This run uses the IHP SG13G2 PDK with a modified .lib file. The gates' delay, capacitance and power values were changed, so the results differ from those of the original IHP SG13G2. The other PDK files (.lef, .gds, wire RC) are unchanged.

**config.mk**
```make
export PLATFORM = ihp-sg13g2
export DESIGN_NAME = mem_stage_mc
export DESIGN_NICKNAME = d
export VERILOG_FILES = /design/src/rtl/mem_stage_pkg.sv /design/src/rtl/mem_wait_timer.sv /design/src/rtl/mem_stage_mc.sv
export SDC_FILE = /design/constraint.sdc
export NUM_CORES = 1
export LEC_CHECK = 0
export BUFFER_PORTS_ARGS = -buffer_cell sg13g2_buf_2
export CAP_MARGIN = 25
export CORE_MARGIN = 24
export CORE_UTILIZATION = 50
export CTS_CLUSTER_DIAMETER = 40
export DETAILED_ROUTE_END_ITERATION = 7
export LIB_FILES = /design/modified/sg13g2_stdcell_typ_1p20V_25C.lib
export PLACE_DENSITY = 0.79
export SYNTH_ARGS = -nofsm -noshare
export SYNTH_HDL_FRONTEND = slang
export SYNTH_SLANG_ARGS = --single-unit
```
**constraint.sdc**
```tcl
create_clock -name clk -period 1.1 [get_ports clk]
set_clock_uncertainty 0.15 [all_clocks]
set_input_delay 0 -clock clk [delete_from_list [all_inputs] [get_ports clk]]
set_output_delay 0 -clock clk [all_outputs]
set_load 0.01 [all_outputs]
```
**src/rtl/mem_stage_pkg.sv**
```systemverilog
// Shared state encoding, default widths and counter sizing for the multi-cycle memory stage.
// The optional alignment check is enabled by defining MEM_STAGE_ALIGN_CHECK_EN.
package mem_stage_pkg;

   typedef enum logic [1:0] {
      ST_IDLE = 2'd0,
      ST_BUSY = 2'd1,
      ST_ERR  = 2'd2
   } state_t;

   localparam int DEF_DATA_W  = 16;
   localparam int DEF_ADDR_W  = 16;
   localparam int DEF_REG_W   = 4;
   localparam int DEF_TIMEOUT = 64;
   localparam int DEF_CNT_W   = $clog2(DEF_TIMEOUT + 1);

   function automatic int cnt_width(input int timeout);
      return $clog2(timeout + 1);
   endfunction

endpackage

```
**src/rtl/mem_wait_timer.sv**
```systemverilog
// Watchdog counter: clears when idle, counts enabled cycles, flags the cycle whose edge reaches LIMIT.
module mem_wait_timer
   import mem_stage_pkg::*;
#(
   parameter int LIMIT = DEF_TIMEOUT,
   parameter int CNT_W = cnt_width(LIMIT)
) (
   input  logic clk,
   input  logic rst_n,
   input  logic i_clear,
   input  logic i_enable,
   output logic o_expire
);

   logic [CNT_W-1:0] r_count;

   // NOTE: sequential state uses non-blocking assignments so every flop samples pre-edge values.
   always_ff @(posedge clk) begin
      if (!rst_n || i_clear) begin
         r_count <= '0;
      end else if (i_enable) begin
         r_count <= r_count + CNT_W'(1);
      end
   end

   assign o_expire = i_enable && (r_count == CNT_W'(LIMIT - 1));

endmodule

```
**src/rtl/mem_stage_mc.sv**
```systemverilog
// Multi-cycle memory stage: req/ack data-memory access, upstream stall, timeout watchdog, M/W register.
// Define MEM_STAGE_ALIGN_CHECK_EN to trap odd-address loads/stores into the error state.
module mem_stage_mc
   import mem_stage_pkg::*;
#(
   parameter int DATA_W  = DEF_DATA_W,
   parameter int ADDR_W  = DEF_ADDR_W,
   parameter int REG_W   = DEF_REG_W,
   parameter int TIMEOUT = DEF_TIMEOUT
) (
   input  logic              clk,
   input  logic              rst_n,
   input  logic              x_valid,
   input  logic [DATA_W-1:0] x_alu_result,
   input  logic [DATA_W-1:0] x_store_data,
   input  logic [REG_W-1:0]  x_wr_reg,
   input  logic              x_mem_read,
   input  logic              x_mem_write,
   input  logic              x_reg_write,
   input  logic              x_mem_to_reg,
   input  logic              x_halt,
   output logic              stall,
   output logic              mem_req,
   output logic              mem_wr,
   output logic [ADDR_W-1:0] mem_addr,
   output logic [DATA_W-1:0] mem_wdata,
   input  logic              mem_ack,
   input  logic [DATA_W-1:0] mem_rdata,
   output logic              w_valid,
   output logic              w_reg_write,
   output logic              w_mem_to_reg,
   output logic              w_halt,
   output logic [REG_W-1:0]  w_wr_reg,
   output logic [DATA_W-1:0] w_alu_result,
   output logic [DATA_W-1:0] w_mem_data,
   output logic              mem_err
);

   state_t              r_state;
   logic                r_mem_err;

   logic                r_req_wr;
   logic [DATA_W-1:0]   r_req_alu;
   logic [DATA_W-1:0]   r_req_wdata;
   logic [REG_W-1:0]    r_req_reg;
   logic                r_req_rw;
   logic                r_req_m2r;
   logic                r_req_halt;

   logic                r_w_valid;
   logic                r_w_rw;
   logic                r_w_m2r;
   logic                r_w_halt;
   logic [REG_W-1:0]    r_w_reg;
   logic [DATA_W-1:0]   r_w_alu;
   logic [DATA_W-1:0]   r_w_mdata;

   logic                w_mem_op;
   logic                w_misalign;
   logic                w_expire;
   logic                w_timer_clear;
   logic                w_timer_en;

   logic                w_load;
   logic [DATA_W-1:0]   w_ld_alu;
   logic [REG_W-1:0]    w_ld_reg;
   logic                w_ld_rw;
   logic                w_ld_m2r;
   logic                w_ld_halt;
   logic [DATA_W-1:0]   w_ld_mdata;

   assign w_mem_op = x_valid && (x_mem_read || x_mem_write);

`ifdef MEM_STAGE_ALIGN_CHECK_EN
   assign w_misalign = w_mem_op && x_alu_result[0];
`else
   assign w_misalign = 1'b0;
`endif

   assign w_timer_clear = (r_state != ST_BUSY);
   assign w_timer_en    = (r_state == ST_BUSY) && !mem_ack;

   mem_wait_timer #(
      .LIMIT (TIMEOUT)
   ) u_wait_timer (
      .clk      (clk),
      .rst_n    (rst_n),
      .i_clear  (w_timer_clear),
      .i_enable (w_timer_en),
      .o_expire (w_expire)
   );

   // NOTE: every always_comb output gets a default first so no path leaves a latch behind.
   always_comb begin
      stall      = 1'b0;
      mem_req    = 1'b0;
      mem_wr     = x_mem_write;
      mem_addr   = x_alu_result[ADDR_W-1:0];
      mem_wdata  = x_store_data;
      w_load     = 1'b0;
      w_ld_alu   = x_alu_result;
      w_ld_reg   = x_wr_reg;
      w_ld_rw    = x_reg_write;
      w_ld_m2r   = x_mem_to_reg;
      w_ld_halt  = x_halt;
      w_ld_mdata = '0;
      case (r_state)
         ST_IDLE: begin
            if (w_mem_op) begin
               if (w_misalign) begin
                  stall = 1'b1;
               end else begin
                  mem_req    = 1'b1;
                  stall      = !mem_ack;
                  w_load     = mem_ack;
                  w_ld_mdata = x_mem_write ? '0 : mem_rdata;
               end
            end else begin
               w_load = x_valid;
            end
         end
         ST_BUSY: begin
            // The latched request drives the bus so it stays stable until ack.
            mem_req    = 1'b1;
            mem_wr     = r_req_wr;
            mem_addr   = r_req_alu[ADDR_W-1:0];
            mem_wdata  = r_req_wdata;
            stall      = !mem_ack;
            w_load     = mem_ack;
            w_ld_alu   = r_req_alu;
            w_ld_reg   = r_req_reg;
            w_ld_rw    = r_req_rw;
            w_ld_m2r   = r_req_m2r;
            w_ld_halt  = r_req_halt;
            w_ld_mdata = r_req_wr ? '0 : mem_rdata;
         end
         default: begin
            stall = 1'b1;
         end
      endcase
   end

   always_ff @(posedge clk) begin
      if (!rst_n) begin
         r_state     <= ST_IDLE;
         r_mem_err   <= 1'b0;
         r_req_wr    <= 1'b0;
         r_req_alu   <= '0;
         r_req_wdata <= '0;
         r_req_reg   <= '0;
         r_req_rw    <= 1'b0;
         r_req_m2r   <= 1'b0;
         r_req_halt  <= 1'b0;
         r_w_valid   <= 1'b0;
         r_w_rw      <= 1'b0;
         r_w_m2r     <= 1'b0;
         r_w_halt    <= 1'b0;
         r_w_reg     <= '0;
         r_w_alu     <= '0;
         r_w_mdata   <= '0;
      end else begin
         // Anything other than a completing instruction enters M/W as an all-zero bubble.
         r_w_valid <= w_load;
         r_w_rw    <= w_load && w_ld_rw;
         r_w_m2r   <= w_load && w_ld_m2r;
         r_w_halt  <= w_load && w_ld_halt;
         r_w_reg   <= w_load ? w_ld_reg   : '0;
         r_w_alu   <= w_load ? w_ld_alu   : '0;
         r_w_mdata <= w_load ? w_ld_mdata : '0;
         case (r_state)
            ST_IDLE: begin
               if (w_mem_op) begin
                  if (w_misalign) begin
                     r_state   <= ST_ERR;
                     r_mem_err <= 1'b1;
                  end else if (!mem_ack) begin
                     r_state     <= ST_BUSY;
                     r_req_wr    <= x_mem_write;
                     r_req_alu   <= x_alu_result;
                     r_req_wdata <= x_store_data;
                     r_req_reg   <= x_wr_reg;
                     r_req_rw    <= x_reg_write;
                     r_req_m2r   <= x_mem_to_reg;
                     r_req_halt  <= x_halt;
                  end
               end
            end
            ST_BUSY: begin
               if (mem_ack) begin
                  r_state <= ST_IDLE;
               end else if (w_expire) begin
                  r_state   <= ST_ERR;
                  r_mem_err <= 1'b1;
               end
            end
            default: begin
               r_state   <= ST_ERR;
               r_mem_err <= 1'b1;
            end
         endcase
      end
   end

   assign w_valid      = r_w_valid;
   assign w_reg_write  = r_w_rw;
   assign w_mem_to_reg = r_w_m2r;
   assign w_halt       = r_w_halt;
   assign w_wr_reg     = r_w_reg;
   assign w_alu_result = r_w_alu;
   assign w_mem_data   = r_w_mdata;
   assign mem_err      = r_mem_err;

endmodule

```
**ihp-sg13g2_excerpts/config.mk**
```make
# Some lines of ihp-sg13g2/config.mk
# The design's config.mk overrides what is set with ?=.
export DONT_USE_CELLS += \
sg13g2_lgcp_1 \
sg13g2_sighold \
sg13g2_slgcp_1 \
sg13g2_dfrbp_2
export IO_PLACER_V ?= Metal2
export IO_PLACER_H ?= Metal3
export MIN_ROUTING_LAYER    ?= Metal2
export MAX_ROUTING_LAYER    ?= Metal5
```
**ihp-sg13g2_excerpts/tech.lef**
```lef
# Some lines of ihp-sg13g2/lef/sg13g2_tech.lef
LAYER Metal2
  TYPE ROUTING ;
  DIRECTION VERTICAL ;
  PITCH 0.48 ;
  WIDTH 0.20 ;
END Metal2
LAYER Metal3
  TYPE ROUTING ;
  DIRECTION HORIZONTAL ;
  PITCH 0.42 ;
  WIDTH 0.20 ;
END Metal3
LAYER Metal4
  TYPE ROUTING ;
  DIRECTION VERTICAL ;
  PITCH 0.48 ;
  WIDTH 0.20 ;
END Metal4
LAYER Metal5
  TYPE ROUTING ;
  DIRECTION HORIZONTAL ;
  PITCH 0.42 ;
  WIDTH 0.20 ;
END Metal5
# Some lines of ihp-sg13g2/lef/sg13g2_stdcell.lef
SITE CoreSite
  CLASS CORE ;
  SIZE 0.48 BY 3.78 ;
END CoreSite
```
**ihp-sg13g2_excerpts/setRC.tcl**
```tcl
# Some lines of ihp-sg13g2/setRC.tcl
# Resistance in kohm and capacitance in pF, per um of wire. Final timing uses extracted values instead.
set_layer_rc -layer Metal2 -resistance 2.53519E-03 -capacitance 1.69121E-04
set_layer_rc -layer Metal3 -resistance 1.54329E-03 -capacitance 1.82832E-04
set_layer_rc -layer Metal4 -resistance 6.31424E-04 -capacitance 1.66454E-04
set_layer_rc -layer Metal5 -resistance 6.84051E-04 -capacitance 8.57431E-05
set_wire_rc -signal -resistance 2.07259E-03 -capacitance 1.73072E-04
set_wire_rc -clock -resistance 2.48603E-03 -capacitance 1.44812E-04
```
**ihp-sg13g2_excerpts/modified/cells.lib**
```liberty
/* modified .lib: these are not the original PDK's values */
/* An excerpt, not the whole library; the values are the modified ones that the flow read. It holds,
   for a selection of cell families, the type with the most total area after synthesis of the first
   run. Some cells of the worst setup path after synthesis of the first run are included. Some of
   that path's arcs have their delay table, with only the index points near the path's slews and
   loads. Where several tables fit an arc's edges, the slowest sets its delay; tables that set no
   delay on this path are left out. The other tables are samples, cut to their first index points.
   Everything else is left out. */
/* /design/modified/sg13g2_stdcell_typ_1p20V_25C.lib (modified) */
library (sg13g2_stdcell_typ_1p20V_25C) {
  delay_model : table_lookup;
  capacitive_load_unit (1,pf);
  leakage_power_unit : "1pW";
  time_unit : "1ns";
  voltage_unit : "1V";
  nom_voltage : 1.2;
  power_lut_template (POWER_7x7ds1) {
    variable_1 : input_transition_time;
    variable_2 : total_output_net_capacitance;
  }
  lu_table_template (TIMING_DELAY_7x7ds1) {
    variable_1 : input_net_transition;
    variable_2 : total_output_net_capacitance;
  }
  power_lut_template (passive_POWER_7x1ds1) {
    variable_1 : input_transition_time;
  }
  cell (sg13g2_a21oi_1) {
    area : 9.072;
    cell_leakage_power : 99.595;
    pin (Y) {
      direction : "output";
      function : "!((A1*A2)+B1)";
      max_capacitance : 0.3;
    }
    pin (A1) {
      direction : "input";
      capacitance : 0.00379754;
      rise_capacitance : 0.00376226;
      fall_capacitance : 0.00383282;
    }
    pin (A2) {
      direction : "input";
      capacitance : 0.00384236;
      rise_capacitance : 0.00390073;
      fall_capacitance : 0.00378398;
    }
    pin (B1) {
      direction : "input";
      capacitance : 0.00362665;
      rise_capacitance : 0.00371549;
      fall_capacitance : 0.00353782;
    }
  }
  cell (sg13g2_a22oi_1) {
    area : 10.8486;
    pin (Y) {
      direction : "output";
      function : "!((A1*A2)+(B1*B2))";
      max_capacitance : 0.3;
      timing () {
        related_pin : "B1";
        timing_sense : negative_unate;
        timing_type : combinational;
        when : "(A1 * !A2)";
        cell_rise (TIMING_DELAY_7x7ds1) {
          index_1 ("0.0186, 0.0966, 0.174");
          index_2 ("0.001, 0.0234, 0.039");
          values ( \
            "0.0518811, 0.172249, 0.254332", \
            "0.0797102, 0.204957, 0.287293", \
            "0.0986922, 0.236267, 0.319268" \
          );
        }
      }
    }
    pin (A1) {
      direction : "input";
      capacitance : 0.00391055;
      rise_capacitance : 0.00388152;
      fall_capacitance : 0.00393958;
    }
    pin (A2) {
      direction : "input";
      capacitance : 0.00390057;
      rise_capacitance : 0.0039653;
      fall_capacitance : 0.00383586;
    }
    pin (B1) {
      direction : "input";
      capacitance : 0.00382772;
      rise_capacitance : 0.00400056;
      fall_capacitance : 0.00365488;
    }
    pin (B2) {
      direction : "input";
      capacitance : 0.00379939;
      rise_capacitance : 0.00387928;
      fall_capacitance : 0.00371952;
    }
  }
  cell (sg13g2_and2_1) {
    area : 9.072;
    cell_leakage_power : 108.712;
    pin (X) {
      direction : "output";
      function : "(A*B)";
      max_capacitance : 0.3;
      timing () {
        related_pin : "B";
        timing_sense : positive_unate;
        timing_type : combinational;
        cell_rise (TIMING_DELAY_7x7ds1) {
          index_1 ("0.0186, 0.0966");
          index_2 ("0.001, 0.0234, 0.039");
          values ( \
            "0.0488964, 0.0963978, 0.126475", \
            "0.0702296, 0.118276, 0.148391" \
          );
        }
      }
      internal_power () {
        related_pin : "B";
        rise_power (POWER_7x7ds1) {
          index_1 ("0.0186, 0.0966");
          index_2 ("0.001, 0.0234, 0.039");
          values ( \
            "0.00731058, 0.00768711, 0.0076893", \
            "0.00707993, 0.00741699, 0.00750712" \
          );
        }
      }
    }
    pin (A) {
      direction : "input";
      capacitance : 0.00254256;
      rise_capacitance : 0.00254437;
      fall_capacitance : 0.00254074;
    }
    pin (B) {
      direction : "input";
      capacitance : 0.00253612;
      rise_capacitance : 0.0025895;
      fall_capacitance : 0.00248274;
    }
  }
  cell (sg13g2_buf_2) {
    area : 9.072;
    cell_leakage_power : 148.867;
    pin (X) {
      direction : "output";
      function : "A";
      max_capacitance : 0.6;
    }
    pin (A) {
      direction : "input";
      capacitance : 0.00217399;
      rise_capacitance : 0.00221029;
      fall_capacitance : 0.00213768;
    }
  }
  cell (sg13g2_buf_8) {
    area : 23.5872;
    pin (X) {
      direction : "output";
      function : "A";
      max_capacitance : 2.4;
      timing () {
        related_pin : "A";
        timing_sense : positive_unate;
        timing_type : combinational;
        cell_rise (TIMING_DELAY_7x7ds1) {
          index_1 ("0.0186, 0.0966");
          index_2 ("0.001, 0.1872");
          values ( \
            "0.0385506, 0.0888106", \
            "0.0646382, 0.11571" \
          );
        }
      }
    }
    pin (A) {
      direction : "input";
      capacitance : 0.0071096;
      rise_capacitance : 0.00722835;
      fall_capacitance : 0.00699086;
    }
  }
  cell (sg13g2_dfrbpq_1) {
    area : 48.9888;
    cell_leakage_power : 398.202;
    pin (Q) {
      direction : "output";
      function : "IQ";
      max_capacitance : 0.3;
      timing () {
        related_pin : "CLK";
        timing_sense : non_unate;
        timing_type : rising_edge;
        cell_fall (TIMING_DELAY_7x7ds1) {
          index_1 ("0.0186, 0.0966");
          index_2 ("0.001, 0.0234");
          values ( \
            "0.165085, 0.223756", \
            "0.205327, 0.264133" \
          );
        }
      }
    }
    pin (CLK) {
      direction : "input";
      capacitance : 0.00296356;
      rise_capacitance : 0.0031772;
      fall_capacitance : 0.0027143;
      internal_power () {
        rise_power (passive_POWER_7x1ds1) {
          index_1 ("0.0186, 0.0966, 0.174");
          values ( \
            "0.00718042, 0.00692933, 0.00694648" \
          );
        }
      }
    }
    pin (D) {
      direction : "input";
      capacitance : 0.00151899;
      rise_capacitance : 0.0015082;
      fall_capacitance : 0.0015298;
    }
    pin (RESET_B) {
      direction : "input";
      capacitance : 0.00544273;
      rise_capacitance : 0.00545335;
      fall_capacitance : 0.00543387;
    }
    ff (IQ,IQN) {
      clear : "RESET_B'";
      clocked_on : "CLK";
      next_state : "D";
    }
  }
  cell (sg13g2_inv_1) {
    area : 5.4432;
    cell_leakage_power : 103.955;
    pin (Y) {
      direction : "output";
      function : "!(A)";
      max_capacitance : 0.3;
    }
    pin (A) {
      direction : "input";
      capacitance : 0.00346961;
      rise_capacitance : 0.00353223;
      fall_capacitance : 0.00340701;
    }
  }
  cell (sg13g2_inv_8) {
    area : 18.144;
    pin (Y) {
      direction : "output";
      function : "!(A)";
      max_capacitance : 2.4;
      timing () {
        related_pin : "A";
        timing_sense : negative_unate;
        timing_type : combinational;
        cell_rise (TIMING_DELAY_7x7ds1) {
          index_1 ("0.0186, 0.0966");
          index_2 ("0.001, 0.1872, 0.312");
          values ( \
            "0.0151885, 0.0787039, 0.119114", \
            "0.0279461, 0.118124, 0.160169" \
          );
        }
      }
    }
    pin (A) {
      direction : "input";
      capacitance : 0.0271653;
      rise_capacitance : 0.027651;
      fall_capacitance : 0.0266797;
    }
  }
  cell (sg13g2_mux2_1) {
    area : 18.144;
    cell_leakage_power : 357.192;
    pin (X) {
      direction : "output";
      function : "(!S*A0)+(S*A1)";
      max_capacitance : 0.3;
      timing () {
        related_pin : "A0";
        timing_sense : positive_unate;
        timing_type : combinational;
        cell_rise (TIMING_DELAY_7x7ds1) {
          index_1 ("0.0186, 0.0966, 0.174");
          index_2 ("0.001, 0.0234");
          values ( \
            "0.0575442, 0.108982", \
            "0.0834113, 0.135091", \
            "0.101014, 0.153344" \
          );
        }
      }
      internal_power () {
        related_pin : "S";
        rise_power (POWER_7x7ds1) {
          index_1 ("0.0186, 0.0966");
          index_2 ("0.001, 0.0234");
          values ( \
            "0.00934907, 0.00974109", \
            "0.00925499, 0.00962713" \
          );
        }
      }
    }
    pin (A0) {
      direction : "input";
      capacitance : 0.00255811;
      rise_capacitance : 0.00259717;
      fall_capacitance : 0.00251903;
    }
    pin (A1) {
      direction : "input";
      capacitance : 0.00265384;
      rise_capacitance : 0.00269275;
      fall_capacitance : 0.00261493;
    }
    pin (S) {
      direction : "input";
      capacitance : 0.00464629;
      rise_capacitance : 0.00468886;
      fall_capacitance : 0.00460371;
    }
  }
  cell (sg13g2_nand2_1) {
    area : 7.2576;
    cell_leakage_power : 66.6214;
    pin (Y) {
      direction : "output";
      function : "!(A*B)";
      max_capacitance : 0.3;
    }
    pin (A) {
      direction : "input";
      capacitance : 0.00256848;
      rise_capacitance : 0.0026056;
      fall_capacitance : 0.00253136;
    }
    pin (B) {
      direction : "input";
      capacitance : 0.00265053;
      rise_capacitance : 0.00275547;
      fall_capacitance : 0.00254558;
    }
  }
  cell (sg13g2_nand2b_2) {
    area : 14.5152;
    pin (Y) {
      direction : "output";
      function : "!(!A_N*B)";
      max_capacitance : 0.6;
      timing () {
        related_pin : "B";
        timing_sense : negative_unate;
        timing_type : combinational;
        cell_fall (TIMING_DELAY_7x7ds1) {
          index_1 ("0.0186, 0.0966, 0.174");
          index_2 ("0.001, 0.0468");
          values ( \
            "0.023372, 0.109732", \
            "0.0412661, 0.14482", \
            "0.0512069, 0.175317" \
          );
        }
      }
    }
    pin (A_N) {
      direction : "input";
      capacitance : 0.00195772;
      rise_capacitance : 0.00198656;
      fall_capacitance : 0.00192888;
    }
    pin (B) {
      direction : "input";
      capacitance : 0.00499794;
      rise_capacitance : 0.00508046;
      fall_capacitance : 0.00491542;
    }
  }
  cell (sg13g2_nor2_1) {
    area : 7.2576;
    cell_leakage_power : 134.336;
    pin (Y) {
      direction : "output";
      function : "!(A+B)";
      max_capacitance : 0.3;
      timing () {
        related_pin : "A";
        timing_sense : negative_unate;
        timing_type : combinational;
        cell_rise (TIMING_DELAY_7x7ds1) {
          index_1 ("0.0186, 0.0966, 0.174");
          index_2 ("0.001, 0.0234");
          values ( \
            "0.0335583, 0.138334", \
            "0.0524885, 0.163232", \
            "0.0627744, 0.184957" \
          );
        }
      }
    }
    pin (A) {
      direction : "input";
      capacitance : 0.00322312;
      rise_capacitance : 0.00319291;
      fall_capacitance : 0.00325333;
    }
    pin (B) {
      direction : "input";
      capacitance : 0.0030942;
      rise_capacitance : 0.00317234;
      fall_capacitance : 0.00301606;
    }
  }
  cell (sg13g2_o21ai_1) {
    area : 9.072;
    cell_leakage_power : 157.034;
    pin (Y) {
      direction : "output";
      function : "!((A1+A2)*B1)";
      max_capacitance : 0.3;
      timing () {
        related_pin : "A1";
        timing_sense : negative_unate;
        timing_type : combinational;
        cell_rise (TIMING_DELAY_7x7ds1) {
          index_1 ("0.0186, 0.0966, 0.174");
          index_2 ("0.001, 0.0234");
          values ( \
            "0.0541416, 0.181138", \
            "0.0772321, 0.207386", \
            "0.092246, 0.22985" \
          );
        }
      }
    }
    pin (A1) {
      direction : "input";
      capacitance : 0.00316926;
      rise_capacitance : 0.00325633;
      fall_capacitance : 0.00308218;
    }
    pin (A2) {
      direction : "input";
      capacitance : 0.00314016;
      rise_capacitance : 0.00331589;
      fall_capacitance : 0.00296444;
    }
    pin (B1) {
      direction : "input";
      capacitance : 0.00301705;
      rise_capacitance : 0.00310164;
      fall_capacitance : 0.00293246;
    }
  }
  cell (sg13g2_or4_1) {
    area : 14.5152;
    cell_leakage_power : 163.824;
    pin (X) {
      direction : "output";
      function : "(A+B+C+D)";
      max_capacitance : 0.3;
      timing () {
        related_pin : "A";
        timing_sense : positive_unate;
        timing_type : combinational;
        cell_rise (TIMING_DELAY_7x7ds1) {
          index_1 ("0.0186, 0.0966, 0.174");
          index_2 ("0.001, 0.0234");
          values ( \
            "0.039179, 0.0795708", \
            "0.0641654, 0.104468", \
            "0.0814314, 0.122451" \
          );
        }
      }
    }
    pin (A) {
      direction : "input";
      capacitance : 0.00320893;
      rise_capacitance : 0.00322526;
      fall_capacitance : 0.0031926;
    }
    pin (B) {
      direction : "input";
      capacitance : 0.00309647;
      rise_capacitance : 0.00313999;
      fall_capacitance : 0.00305295;
    }
    pin (C) {
      direction : "input";
      capacitance : 0.00305584;
      rise_capacitance : 0.00311906;
      fall_capacitance : 0.00299264;
    }
    pin (D) {
      direction : "input";
      capacitance : 0.00295404;
      rise_capacitance : 0.00308335;
      fall_capacitance : 0.00282473;
    }
  }
  cell (sg13g2_tiehi) {
    area : 7.2576;
    cell_leakage_power : 47.6142;
    pin (L_HI) {
      direction : "output";
      function : "1";
    }
  }
  cell (sg13g2_xnor2_1) {
    area : 14.5152;
    cell_leakage_power : 278.517;
    pin (Y) {
      direction : "output";
      function : "!(A^B)";
      max_capacitance : 0.3;
      timing () {
        related_pin : "A";
        timing_sense : non_unate;
        timing_type : combinational;
        cell_rise (TIMING_DELAY_7x7ds1) {
          index_1 ("0.0186, 0.0966, 0.174");
          index_2 ("0.001, 0.0234");
          values ( \
            "0.0364454, 0.124898", \
            "0.0548983, 0.146451", \
            "0.0663616, 0.165066" \
          );
        }
      }
    }
    pin (A) {
      direction : "input";
      capacitance : 0.00550935;
      rise_capacitance : 0.00554188;
      fall_capacitance : 0.00547683;
    }
    pin (B) {
      direction : "input";
      capacitance : 0.00498654;
      rise_capacitance : 0.00500742;
      fall_capacitance : 0.00496567;
    }
  }
}
```
# results with the modified .lib
# Cells and area after synthesis of the first run, for the excerpt's cell types
[synth_cell_usage]
columns = ["lib_cell", "count", "area_um2"]
rows = [
  ["dfrbpq_1", 90, 4409.0],
  ["mux2_1", 73, 1324.5],
  ["and2_1", 72, 653.2],
  ["nand2_1", 17, 123.4],
  ["a21oi_1", 10, 90.7],
  ["xnor2_1", 6, 87.1],
  ["nor2_1", 11, 79.8],
  ["buf_2", 8, 72.6],
  ["buf_8", 3, 70.8],
  ["inv_1", 7, 38.1],
  ["o21ai_1", 3, 27.2],
  ["inv_8", 1, 18.1],
  ["nand2b_2", 1, 14.5],
  ["or4_1", 1, 14.5],
  ["a22oi_1", 1, 10.8],
  ["tiehi", 1, 7.3],
  ["other types (13)", 31, 323.0],
  ["total", 336, 7364.6],
]

# Cell delays on the worst setup path before layout of the first run
# No wires, ideal clock.
[synth_path_start]
path_type = "reg-to-reg"
launch_clk_at_ns = 0.0000
[synth_arcs]
columns = ["lib_cell", "pins", "edges", "input_slew_ns", "load_cap_pF", "cell_delay_ns", "t_out_ns"]
rows = [
  ["dfrbpq_1", "CLK->Q", "rise->fall", 0.0000, 0.0070, 0.1712, 0.1712],
  ["buf_8", "A->X", "fall->fall", 0.0339, 0.0219, 0.0536, 0.2248],
  ["nand2b_1", "A_N->Y", "fall->fall", 0.0168, 0.0036, 0.0623, 0.2871],
  ["a22oi_1", "B1->Y", "fall->rise", 0.0313, 0.0051, 0.0785, 0.3656],
  ["nand2b_2", "B->Y", "rise->fall", 0.0765, 0.0070, 0.0496, 0.4152],
  ["buf_8", "A->X", "fall->fall", 0.0374, 0.0514, 0.0620, 0.4772],
  ["inv_8", "A->Y", "fall->rise", 0.0242, 0.0226, 0.0237, 0.5009],
  ["and3_1", "B->X", "rise->rise", 0.0188, 0.0072, 0.0829, 0.5838],
  ["buf_8", "A->X", "rise->rise", 0.0334, 0.0299, 0.0513, 0.6351],
  ["buf_16", "A->X", "rise->rise", 0.0200, 0.0259, 0.0425, 0.6776],
  ["and2_1", "B->X", "rise->rise", 0.0142, 0.0015, 0.0488, 0.7264],
]
[synth_capture]
arrival_time_ns = 0.7264
required_ns = 0.8283
path_slack_ns = 0.1019

# results with the modified .lib
==> results.py, run 1 <==
metrics = {
    "pwr": {
        "p_comb_frac": 0.129,
        "switching_share": 0.186,
        "p_leak_nw": 261,
        "ir_drop_mv": 13.1,
        "total_power_mw": 6.14,
        "clkPwrFrac": 0.383,
        "power.switching_mw": 1.15,
        "power.internal_mw": 5.00,
        "power_frac_seq": 0.488,
        "power.density_nw_per_um2": 565,
    },
    "die": {
        "ios": 137,
        "die_w_um": 169,
        "die_h_um": 169,
        "core.rowCount": 31,
        "nWellTaps": 0,
        "start_util": 0.520,
        "core_sq_um": 14200,
        "die-area_sq_um": 28700,
    },
    "placed_design": {
        "port-buffer-count": 136,
        "globalplace.congestion": 0.541,
        "dp_hpwl_mm": 11.5,
    },
    "synth": {
        "postSynthRegisterBits": 90,
        "ys_seq_area_frac": 0.599,
        "syn_inst": 336,
        "syn_area_sq_um": 7360,
        "yosysWarnings": 1,
        "ys_types": 29,
        "syn_area_per_cell_sq_um": 21.9,
    },
    "sta": {
        "finalCritPeriodShare": 0.986,
        "tightest_slew_ns": 0.269,
        "finalCriticalPeriod_ns": 1.08,
        "max_freq_mhz": 922,
        "drv_fanout": 1,
        "slew_headroom": 0.893,
        "setup_viol": 0,
        "hold_viol_final": 0,
        "slew_viol_final": 0,
    },
    "clock_network": {
        "htree_num_levels": 4,
        "clock_latency_ns": 0.20,
        "cts_tree": "done",
        "clk_pin_slew_ns": 0.02,
        "cts.sinks": 90,
        "cts-root-buf": "buf_4",
        "clockBufferDepth": 2,
        "cts-buffers-inserted": 17,
    },
    "final_layout": {
        "drive_gt1_frac": 0.274,
        "finalNetCount": 721,
        "utilization": 0.768,
        "n_antenna_cell": 0,
        "area_growth_pct": 47.7,
    },
    "run_status": {
        "violations": "fanout limit",
        "status": "finished, violations left",
    },
    "min_path": {
        "hp-start": "mem_rdata[9]",
        "hold_path.class": "input pin to flip-flop",
    },
    "grt": {
        "grt_max_degree": 17,
        "grt_overflow_total": 0,
        "grt_pass1_vias": 3426,
        "grt_pass1_wl_mm": 24.5,
        "antenna_found_initial": 0,
        "grt.total_usage": 0.0773,
    },
    "critical_path": {
        "start_kind": "flip-flop",
        "r2r_end": "w_mem_data[2]",
        "crit_end": "w_mem_data[2]",
        "startpoint": "r_state[0]",
        "endpoint_kind": "flip-flop",
        "reg2reg_from": "r_state[0]",
        "ff2ff_path_depth": 8,
        "crit_required_ns": 1.03,
        "crit_type": "flip-flop to flip-flop",
        "ff2ff_setup_slack_ns": 0.02,
        "cp_data_arrival_time_ns": 1.01,
        "cp_max_fo": 6,
    },
    "drt": {
        "wl_metal2_mm": 10.1,
        "avgViaCountPerCell": 4.83,
        "drt-initial-drc-count": 176,
        "dr.pass1.iters": 4,
        "routedWlPerCell_um": 24.5,
        "wl_mm": 16.3,
        "ant_nets": 0,
        "dr_wl_metal4_um": 303,
        "top_layer": "Metal4",
        "wl_metal3_mm": 5.89,
        "vias": 3206,
        "remaining_drc_errors": 0,
    },
    "job": {
        "max-cap-violations": 0,
    },
}
[worst min-delay path by stage]
stage	endpoint	slack [ns]	depth (start not counted)
6_report	w_mem_data[9]	0.01	3
5_1_grt	w_mem_data[1]	0.001	3
4_1_cts	w_mem_data[6]	0.001	3
3_5_place_dp	w_mem_data[8]	-0.03	2
3_3_place_gp	w_mem_data[12]	-0.04	2
2_1_floorplan	mem_wdata[0]	-0.08	1
[layer usage]
metal   global-route usage  vias up
Metal5                   0        -
Metal1                   -     1741
Metal4             0.00188        0
Metal3               0.103       60
Metal2               0.218     1405
[critical path: stages, from the launching register on]
cell      delay [ns]
dfrbpq_2        0.20
buf_2           0.06
nand2_1         0.04
a22oi_1         0.08
nand2b_2        0.12
inv_8           0.04
and3_2          0.11
buf_2           0.07
and2_1          0.08
[cells in the mapped netlist, drive strengths merged]
library cell	n	share of area
or4	1	0.0020
nor2b	1	0.0012
tiehi	1	0.00099
buf	21	0.034
a22oi	1	0.0015
nand4	1	0.0015
inv	8	0.0076
xnor2	6	0.012
nand3	1	0.0012
and2	72	0.089
nor2	11	0.011
mux2	73	0.18
o21ai	3	0.0037
nand2	18	0.018
or3	1	0.0017
nand3b	2	0.0034
and3	1	0.0017
or2	1	0.0012
nor3	4	0.0049
dfrbpq	90	0.60
nor4	2	0.0030
nand2b	7	0.0094
a21oi	10	0.012
[cell usage in the layout, fill, tap and decap left out]
| cell type | instances |
|---|---|
| a21oi_1 | 10 |
| a22oi_1 | 1 |
| and2_1 | 72 |
| and3_2 | 1 |
| buf_1 | 17 |
| buf_2 | 150 |
| buf_4 | 8 |
| buf_8 | 18 |
| dfrbpq_1 | 88 |
| dfrbpq_2 | 2 |
| dlygate4sd3_1 | 67 |
| inv_1 | 7 |
| inv_8 | 1 |
| mux2_1 | 73 |
| nand2_1 | 17 |
| nand2_2 | 1 |
| nand2b_1 | 6 |
| nand2b_2 | 1 |
| nand3_1 | 1 |
| nand3b_1 | 2 |
| nand4_1 | 1 |
| nor2_1 | 11 |
| nor2b_1 | 1 |
| nor3_1 | 4 |
| nor4_1 | 2 |
| o21ai_1 | 3 |
| or2_1 | 1 |
| or3_1 | 1 |
| or4_1 | 1 |
| tiehi | 90 |
| xnor2_1 | 6 |
[kinds of logic after synthesis]
logic type	after synthesis	synth area share
simple gates	123	0.149
flops	90	0.599
mux	73	0.180
buf+inv	29	0.0421
compound gates	14	0.0175
xor+xnor	6	0.0118
other cells	1	0.000985
[power groups by stage]
stage | sequential (mW) | combinational (mW) | clock (mW)
floorplan | 3.02 | 0.340 | 0
global placement | 3.01 | 0.591 | 0
detailed placement | 3.02 | 0.600 | 0
CTS | 3.00 | 0.763 | 2.37
global route | 3.00 | 0.863 | 2.52
finish | 3.00 | 0.795 | 2.35
[stage by stage]
step	setup slack, ns	hold WS [ns]	std cells	TNS, ns	cell area (sq um)
after floorplan	0.102	-0.0794	425	0	8010
after global placement	0.0600	-0.0351	572	0	9240
after detailed placement	0.0180	-0.0349	572	0	9240
after CTS	0.00239	0.00121	656	0	10700
after global routing	-0.0162	0.000976	664	-0.0455	10900
final	0.0152	0.0133	664	0	10900
[repair_timing]
| item | CTS | global route |
|---|---|---|
| hold endpoints to repair | 89 | 6 |
| hold buffers | 61 | 6 |
| pin swaps | 0 | 0 |
| setup endpoints to repair | 13 | 41 |
| resized for setup | 6 | 9 |
| setup buffers | 0 | 2 |
[final cells by class]
class / count / area, sq um
Clock buffer: 23 / 479
Timing Repair Buffer: 237 / 2640
Sequential cell: 90 / 4410
Tie cell: 90 / 653
Multi-Input combinational cell: 216 / 2640
Inverter: 8 / 56.2
Fill cell: 546 / 3290
No activity file was read; power rests on OpenSTA's default activity.
==> run 2, diff against run 1 <==
CORE_ASPECT_RATIO = 1.4   (was unset)
SETUP_SLACK_MARGIN = 0.02   (was unset)
# results with the modified .lib
==> run 2 against run 1 <==
  * The run still ends with fanout limit unresolved
  * First-iteration DRC count down 13%
  * Clock power up 60%
  * Utilization up 1.3 points
  * Via count up 2.2%
  * Critical path depth down 1
  * Wire length up 11%
  * Sequential power about the same
  * Sequential share of layout area down 1.0 points
  * Final cell count down 0.45%
  * Register-to-register slack better by 0.04 ns
  * Combinational power about the same
  * Cell area up 2.5%
  * Critical endpoint is now w_mem_data[5]
==> results.py, run 2 (synthesis results as in run 1) <==
metrics = {
    "sta": {
        "hold_viol_final": 0,
        "slew_headroom": 0.926,
        "slew_viol_final": 0,
        "finalCritPeriodShare": 0.948,
        "tightest_slew_ns": 0.187,
        "rsz0062_at_grt": "true",
        "max_freq_mhz": 959,
        "drv_fanout": 1,
        "finalCriticalPeriod_ns": 1.04,
        "setup_tns_ns": 0,
        "setup_viol": 0,
    },
    "placed_design": {
        "port-buffer-count": 136,
        "place_inst": 575,
        "placed_area_sq_um": 9260,
        "globalplace.congestion": 0.562,
        "dp_hpwl_mm": 12.3,
    },
    "final_layout": {
        "drive_gt1_frac": 0.274,
        "n_antenna_cell": 0,
        "fill_cells": 524,
        "final_cell_mix": "148 x buf_2, 90 x tiehi, 88 x dfrbpq_1",
        "area_growth_pct": 51.5,
        "multi_input_area_sq_um": 2650,
        "final_cell_area_sq_um": 11200,
        "layout_commonest_cell": "buf_2",
        "finalNonFillerCells": 661,
        "finalNetCount": 718,
        "ff_latch_area_sq_um": 4410,
    },
    "critical_path": {
        "start_kind": "flip-flop",
        "endpoint_kind": "flip-flop",
        "cp_max_fo": 7,
        "path_cells": "nand2b_1 -> a22oi_1 -> nand2b_2 -> inv_8 -> and3_1 -> buf_2 -> and2_1",
        "crit_type": "flip-flop to flip-flop",
        "crit_path_top_delay_cell": "dfrbpq_2",
        "critical-path-top-delay-family": "simple AND/OR/NAND/NOR gates",
        "cp_data_arrival_time_ns": 0.95,
        "crit_required_ns": 1.00,
        "max_stage_delay_ns": 0.20,
        "path_buf_inv": 2,
    },
    "clock_network": {
        "cts-buffers-inserted": 17,
        "clockBufferDepth": 2,
        "htree_num_levels": 4,
        "clk_pin_slew_ns": 0.02,
        "cts.sinks": 90,
        "cts-root-buf": "buf_8",
        "clock_latency_ns": 0.18,
        "cts_tree": "done",
    },
    "grt": {
        "grt_pass1_wl_mm": 26.5,
        "grt_overflow_total": 0,
        "grt_max_degree": 17,
        "grt.total_usage": 0.0870,
        "grt_pass1_vias": 3450,
        "antenna_found_initial": 0,
    },
    "min_path": {
        "hold_path.class": "input pin to flip-flop",
    },
    "drt": {
        "drt-initial-drc-count": 154,
        "dr.pass1.iters": 6,
        "remaining_drc_errors": 0,
        "routedWlPerCell_um": 27.4,
        "vias": 3278,
        "ant_nets": 0,
        "avgViaCountPerCell": 4.96,
        "wl_mm": 18.1,
    },
    "die": {
        "die-area_sq_um": 28800,
        "core_sq_um": 14300,
        "die_w_um": 151,
        "start_util": 0.515,
        "ios": 137,
        "core.rowCount": 37,
        "die_h_um": 192,
        "nWellTaps": 0,
    },
    "run_status": {
        "status": "finished, violations left",
        "violations": "fanout limit",
    },
    "pwr": {
        "p_leak_nw": 260,
        "ir_drop_mv": 12.1,
        "power.density_nw_per_um2": 679,
    },
    "job": {
        "max-cap-violations": 0,
    },
}
==> run 2: changes by cell type in the layout (fill, tap and decap cells not counted), sizes merged <==
cell	previous run	this run
buf	193	197
dlygate4sd3	67	60
==> run 2: cell type report <==
cell class,count,share of cell area
Sequential cell,90,0.396
Tie cell,90,0.0586
Clock buffer,23,0.0750
Inverter,8,0.00504
Multi-Input combinational cell,216,0.238
Timing Repair Buffer,234,0.228
==> run 2: timing repair <==
item / CTS / global route
gates resized for setup: 4 / 12
hold buffers: 60 / 0
setup endpoints to repair: 12 / 45
setup buffers: 2 / 1
hold endpoints to repair: 85 / 0
==> run 2: final timing paths <==
path / start / to / slack, ns / cells past startpoint
worst min register to register: r_req_rw / w_reg_write / 0.15 / 2
worst min-delay path: mem_rdata[6] / w_mem_data[6] / 0.04 / 3
worst max register to register: r_state[0] / w_mem_data[5] / 0.06 / 7
worst max-delay path: r_state[0] / w_mem_data[5] / 0.06 / 7
==> run 2: worst min-delay path: stages <==
cell and delay (ns):
dlygate4sd3_1 0.25, buf_2 0.05, and2_1 0.04
==> run 2: where the power goes <==
part           internal, mW  switching (mW)  total (mW)
sequential             2.98          0.0278        3.00
clock                  2.80           0.973        3.77
combinational         0.481           0.314       0.796
total                  6.26            1.32        7.57
==> run 2: per-layer routing <==
layer	track usage	routed length (um)	up-vias
Metal2	0.246	10900	1470
Metal1	-	-	1744
Metal3	0.112	6650	64
Metal4	0.00474	557	0
Metal5	0	0	-
==> run 2: stage by stage <==
step | utilization | power (mW) | worst slack, ns | hold slack [ns]
6_report | 0.780 | 7.57 | 0.0573 | 0.0397
4_1_cts | 0.776 | 7.56 | 0.00992 | 0.0230
2_1_floorplan | - | 3.36 | 0.102 | -0.0794
3_5_place_dp | 0.647 | 3.62 | 0.0265 | -0.0345
5_1_grt | 0.780 | 7.79 | 0.0161 | 0.0156
3_3_place_gp | 0.647 | 3.61 | 0.0800 | -0.0348
==> run 3, diff against run 2 <==
CORE_UTILIZATION = 48   (was 50)
SYNTH_HIERARCHICAL = 1   (was unset)
clock period = 0.8 ns   (was 1.1 ns; I/O delays follow)
# results with the modified .lib
==> run 3 against run 2 <==
  * The flow finishes with violations (hold timing, fanout limit, setup timing)
  * Count of clock-buffer cells in the layout unchanged
  * Clock power increased by 38%
  * Synthesized cell count increased by 10%
  * Flip-flop and latch count unchanged
  * Via count increased by 23%
  * Utilization increased by 4.2 points
  * Total power increased by 44%
  * Area after synthesis increased by 6.5%
  * Sequential power increased by 38%
  * Worst hold slack got worse by 0.083 ns
  * Critical path type unchanged
  * Critical endpoint is now r_state[0]
  * Largest power group unchanged
==> results.py, run 3 <==
metrics = {
    "final_layout": {
        "multi_input_area_sq_um": 3160,
        "drive_gt1_frac": 0.294,
        "layout_commonest_cell": "buf_2",
        "area_growth_pct": 66.9,
        "finalNetCount": 832,
        "n_antenna_cell": 0,
        "ff_latch_area_sq_um": 4410,
        "utilization": 0.822,
        "fill_cells": 530,
        "final_cell_mix": "148 x buf_2, 107 x and2_1, 90 x tiehi",
    },
    "critical_path": {
        "max_stage_delay_ns": 0.18,
        "crit_type": "flip-flop to flip-flop",
        "crit_path_frequent_cell": "nor2_2",
        "path_cells": "nand2b_2 -> nor2_2 -> and4_2 -> nand3_1 -> nor2_2 -> buf_1 -> or3_1 -> a21oi_2",
        "crit_required_ns": 0.70,
        "path_buf_inv": 1,
        "endpoint_kind": "flip-flop",
        "r2r_end": "r_state[0]",
        "crit_path_top_delay_cell": "dfrbpq_1",
        "ff2ff_setup_slack_ns": -0.24,
        "ff2ff_path_depth": 8,
        "path_depth": 8,
        "crit_end": "r_state[0]",
        "cp_max_fo": 2,
        "start_kind": "flip-flop",
        "cp_data_arrival_time_ns": 0.94,
        "reg2reg_from": "r_state[1]",
        "critical-path-top-delay-family": "simple AND/OR/NAND/NOR gates",
        "startpoint": "r_state[1]",
    },
    "drt": {
        "remaining_drc_errors": 0,
        "dr.pass1.iters": 4,
        "routedWlPerCell_um": 28.8,
        "drt-initial-drc-count": 255,
        "ant_nets": 0,
        "avgViaCountPerCell": 5.19,
        "wl_mm": 22.4,
        "vias": 4021,
    },
    "clock_network": {
        "cts.sinks": 90,
        "htree_num_levels": 4,
        "clockBufferDepth": 2,
        "holdBufCountCts": 59,
        "cts-root-buf": "buf_8",
        "cts_tree": "done",
        "cts-buffers-inserted": 17,
        "clock_latency_ns": 0.18,
        "clk_pin_slew_ns": 0.02,
    },
    "synth": {
        "ys_seq_area_frac": 0.562,
        "post-synth-top-area-cell": "dfrbpq_1",
        "ys_types": 25,
        "syn_area_per_cell_sq_um": 21.2,
        "syn_area_sq_um": 7840,
        "postSynthRegisterBits": 90,
        "yosys-top-cells-area": "dfrbpq_1 56%, mux2_1 19%, and2_1 12%",
        "synth_top_cells_by_count": "107 x and2_1, 90 x dfrbpq_1, 83 x mux2_1, 16 x and4_1, 16 x buf_1",
        "synth_top_area_frac": 0.562,
        "syn_inst": 370,
        "synth.most_common_cell": "and2_1",
        "yosysWarnings": 4,
        "synthFlopType": "dfrbpq_1",
    },
    "die": {
        "die_h_um": 199,
        "start_util": 0.493,
        "core.rowCount": 39,
        "core_sq_um": 15900,
        "nWellTaps": 0,
        "ios": 137,
        "die-area_sq_um": 31100,
        "die_w_um": 156,
    },
    "sta": {
        "whs_ns": -0.0429,
        "finalCriticalPeriod_ns": 1.04,
        "hold_viol_final": 6,
        "finalCritPeriodShare": 1.30,
        "slew_viol_final": 0,
        "setup_viol": 124,
        "fin_ws_ns": -0.237,
        "setup_tns_ns": -22.79,
        "rsz0062_at_grt": "true",
        "max_freq_mhz": 964,
        "drv_fanout": 1,
        "tightest_slew_ns": 0.189,
        "slew_headroom": 0.924,
    },
    "grt": {
        "grt_max_degree": 17,
        "grt_pass1_wl_mm": 29.5,
        "antenna_found_initial": 0,
        "grt.total_usage": 0.0888,
        "grt_pass1_vias": 3951,
        "grt_overflow_total": 0,
    },
    "pwr": {
        "p_leak_nw": 279,
        "ir_drop_mv": 7.63,
        "power.density_nw_per_um2": 833,
    },
    "job": {
        "max-cap-violations": 0,
    },
    "min_path": {
        "hp-start": "x_valid",
        "whs_path_depth": 4,
        "hold_path.class": "input pin to flip-flop",
    },
    "run_status": {
        "status": "finished, violations left",
        "violations": "hold timing, fanout limit, setup timing",
    },
    "placed_design": {
        "dp_hpwl_mm": 13.4,
        "port-buffer-count": 136,
        "globalplace.congestion": 0.598,
    },
}
==> run 3: cells by family (layout without fill, tap and decap cells) <==
| family | Yosys count | in the layout | share of synthesized area |
|---|---|---|---|
| AND/OR/NAND/NOR | 151 | 151 | 0.188 |
| flip-flops | 90 | 90 | 0.562 |
| multiplexers | 83 | 83 | 0.192 |
| buffers and inverters | 33 | 350 | 0.0398 |
| AO/OA/AOI/OAI | 7 | 7 | 0.00879 |
| XOR/XNOR | 4 | 4 | 0.00740 |
| other | 2 | 90 | 0.00185 |
==> run 3: routing by layer <==
| metal | vias to the layer above | track usage | share of wire | routed length, um |
|---|---|---|---|---|
| Metal5 | - | 0 | 0.00063 | 14 |
| Metal2 | 1841 | 0.262 | 0.62 | 13800 |
| Metal1 | 2038 | - | - | - |
| Metal4 | 2 | 0.00177 | 0.046 | 1030 |
| Metal3 | 140 | 0.110 | 0.34 | 7530 |
==> run 3: worst min-delay path: stages <==
cell	delay [ns]
buf_2	0.05
o21ai_1	0.08
or4_1	0.07
a21oi_2	0.05
==> run 3: how the worst min path moves through the flow <==
stage	end	slack (ns)
global route	r_state[0]	-0.05
finish	r_state[0]	-0.04
floorplan	mem_wdata[0]	-0.08
CTS	r_state[0]	-0.08
global placement	w_mem_data[4]	-0.02
detailed placement	w_mem_data[7]	-0.02
==> run 3: what timing repair did <==
action,in CTS,in global routing
pin swaps,35,4
gates resized for setup,55,53
setup buffers,35,13
setup endpoints to repair,125,125
hold endpoints to repair,89,7
==> run 3: metrics by stage <==
stage / worst slack, ns / std cells / instance area (sq um) / power [mW]
after detailed placement: -0.239 / 654 / 10100 / 5.11
after floorplan: -0.382 / 458 / 8500 / 4.68
after CTS: -0.192 / 765 / 12500 / 10.7
after global routing: -0.302 / 775 / 13100 / 11.2
final: -0.237 / 775 / 13100 / 10.9
after global placement: -0.217 / 654 / 10100 / 5.09
==> run 3: power by group <==
part	switching (mW)	internal, mW
combinational	0.550	0.994
sequential	0.0443	4.10
clock	1.36	3.85
total	1.96	8.94
==> run 3: cell type report <==
| class | count | share of cell area |
|---|---|---|
| clock buffer | 23 | 0.0639 |
| inverter | 6 | 0.00250 |
| tie | 90 | 0.0499 |
| sequential | 90 | 0.337 |
| multi-input combinational | 245 | 0.242 |
| timing repair buffer | 321 | 0.305 |
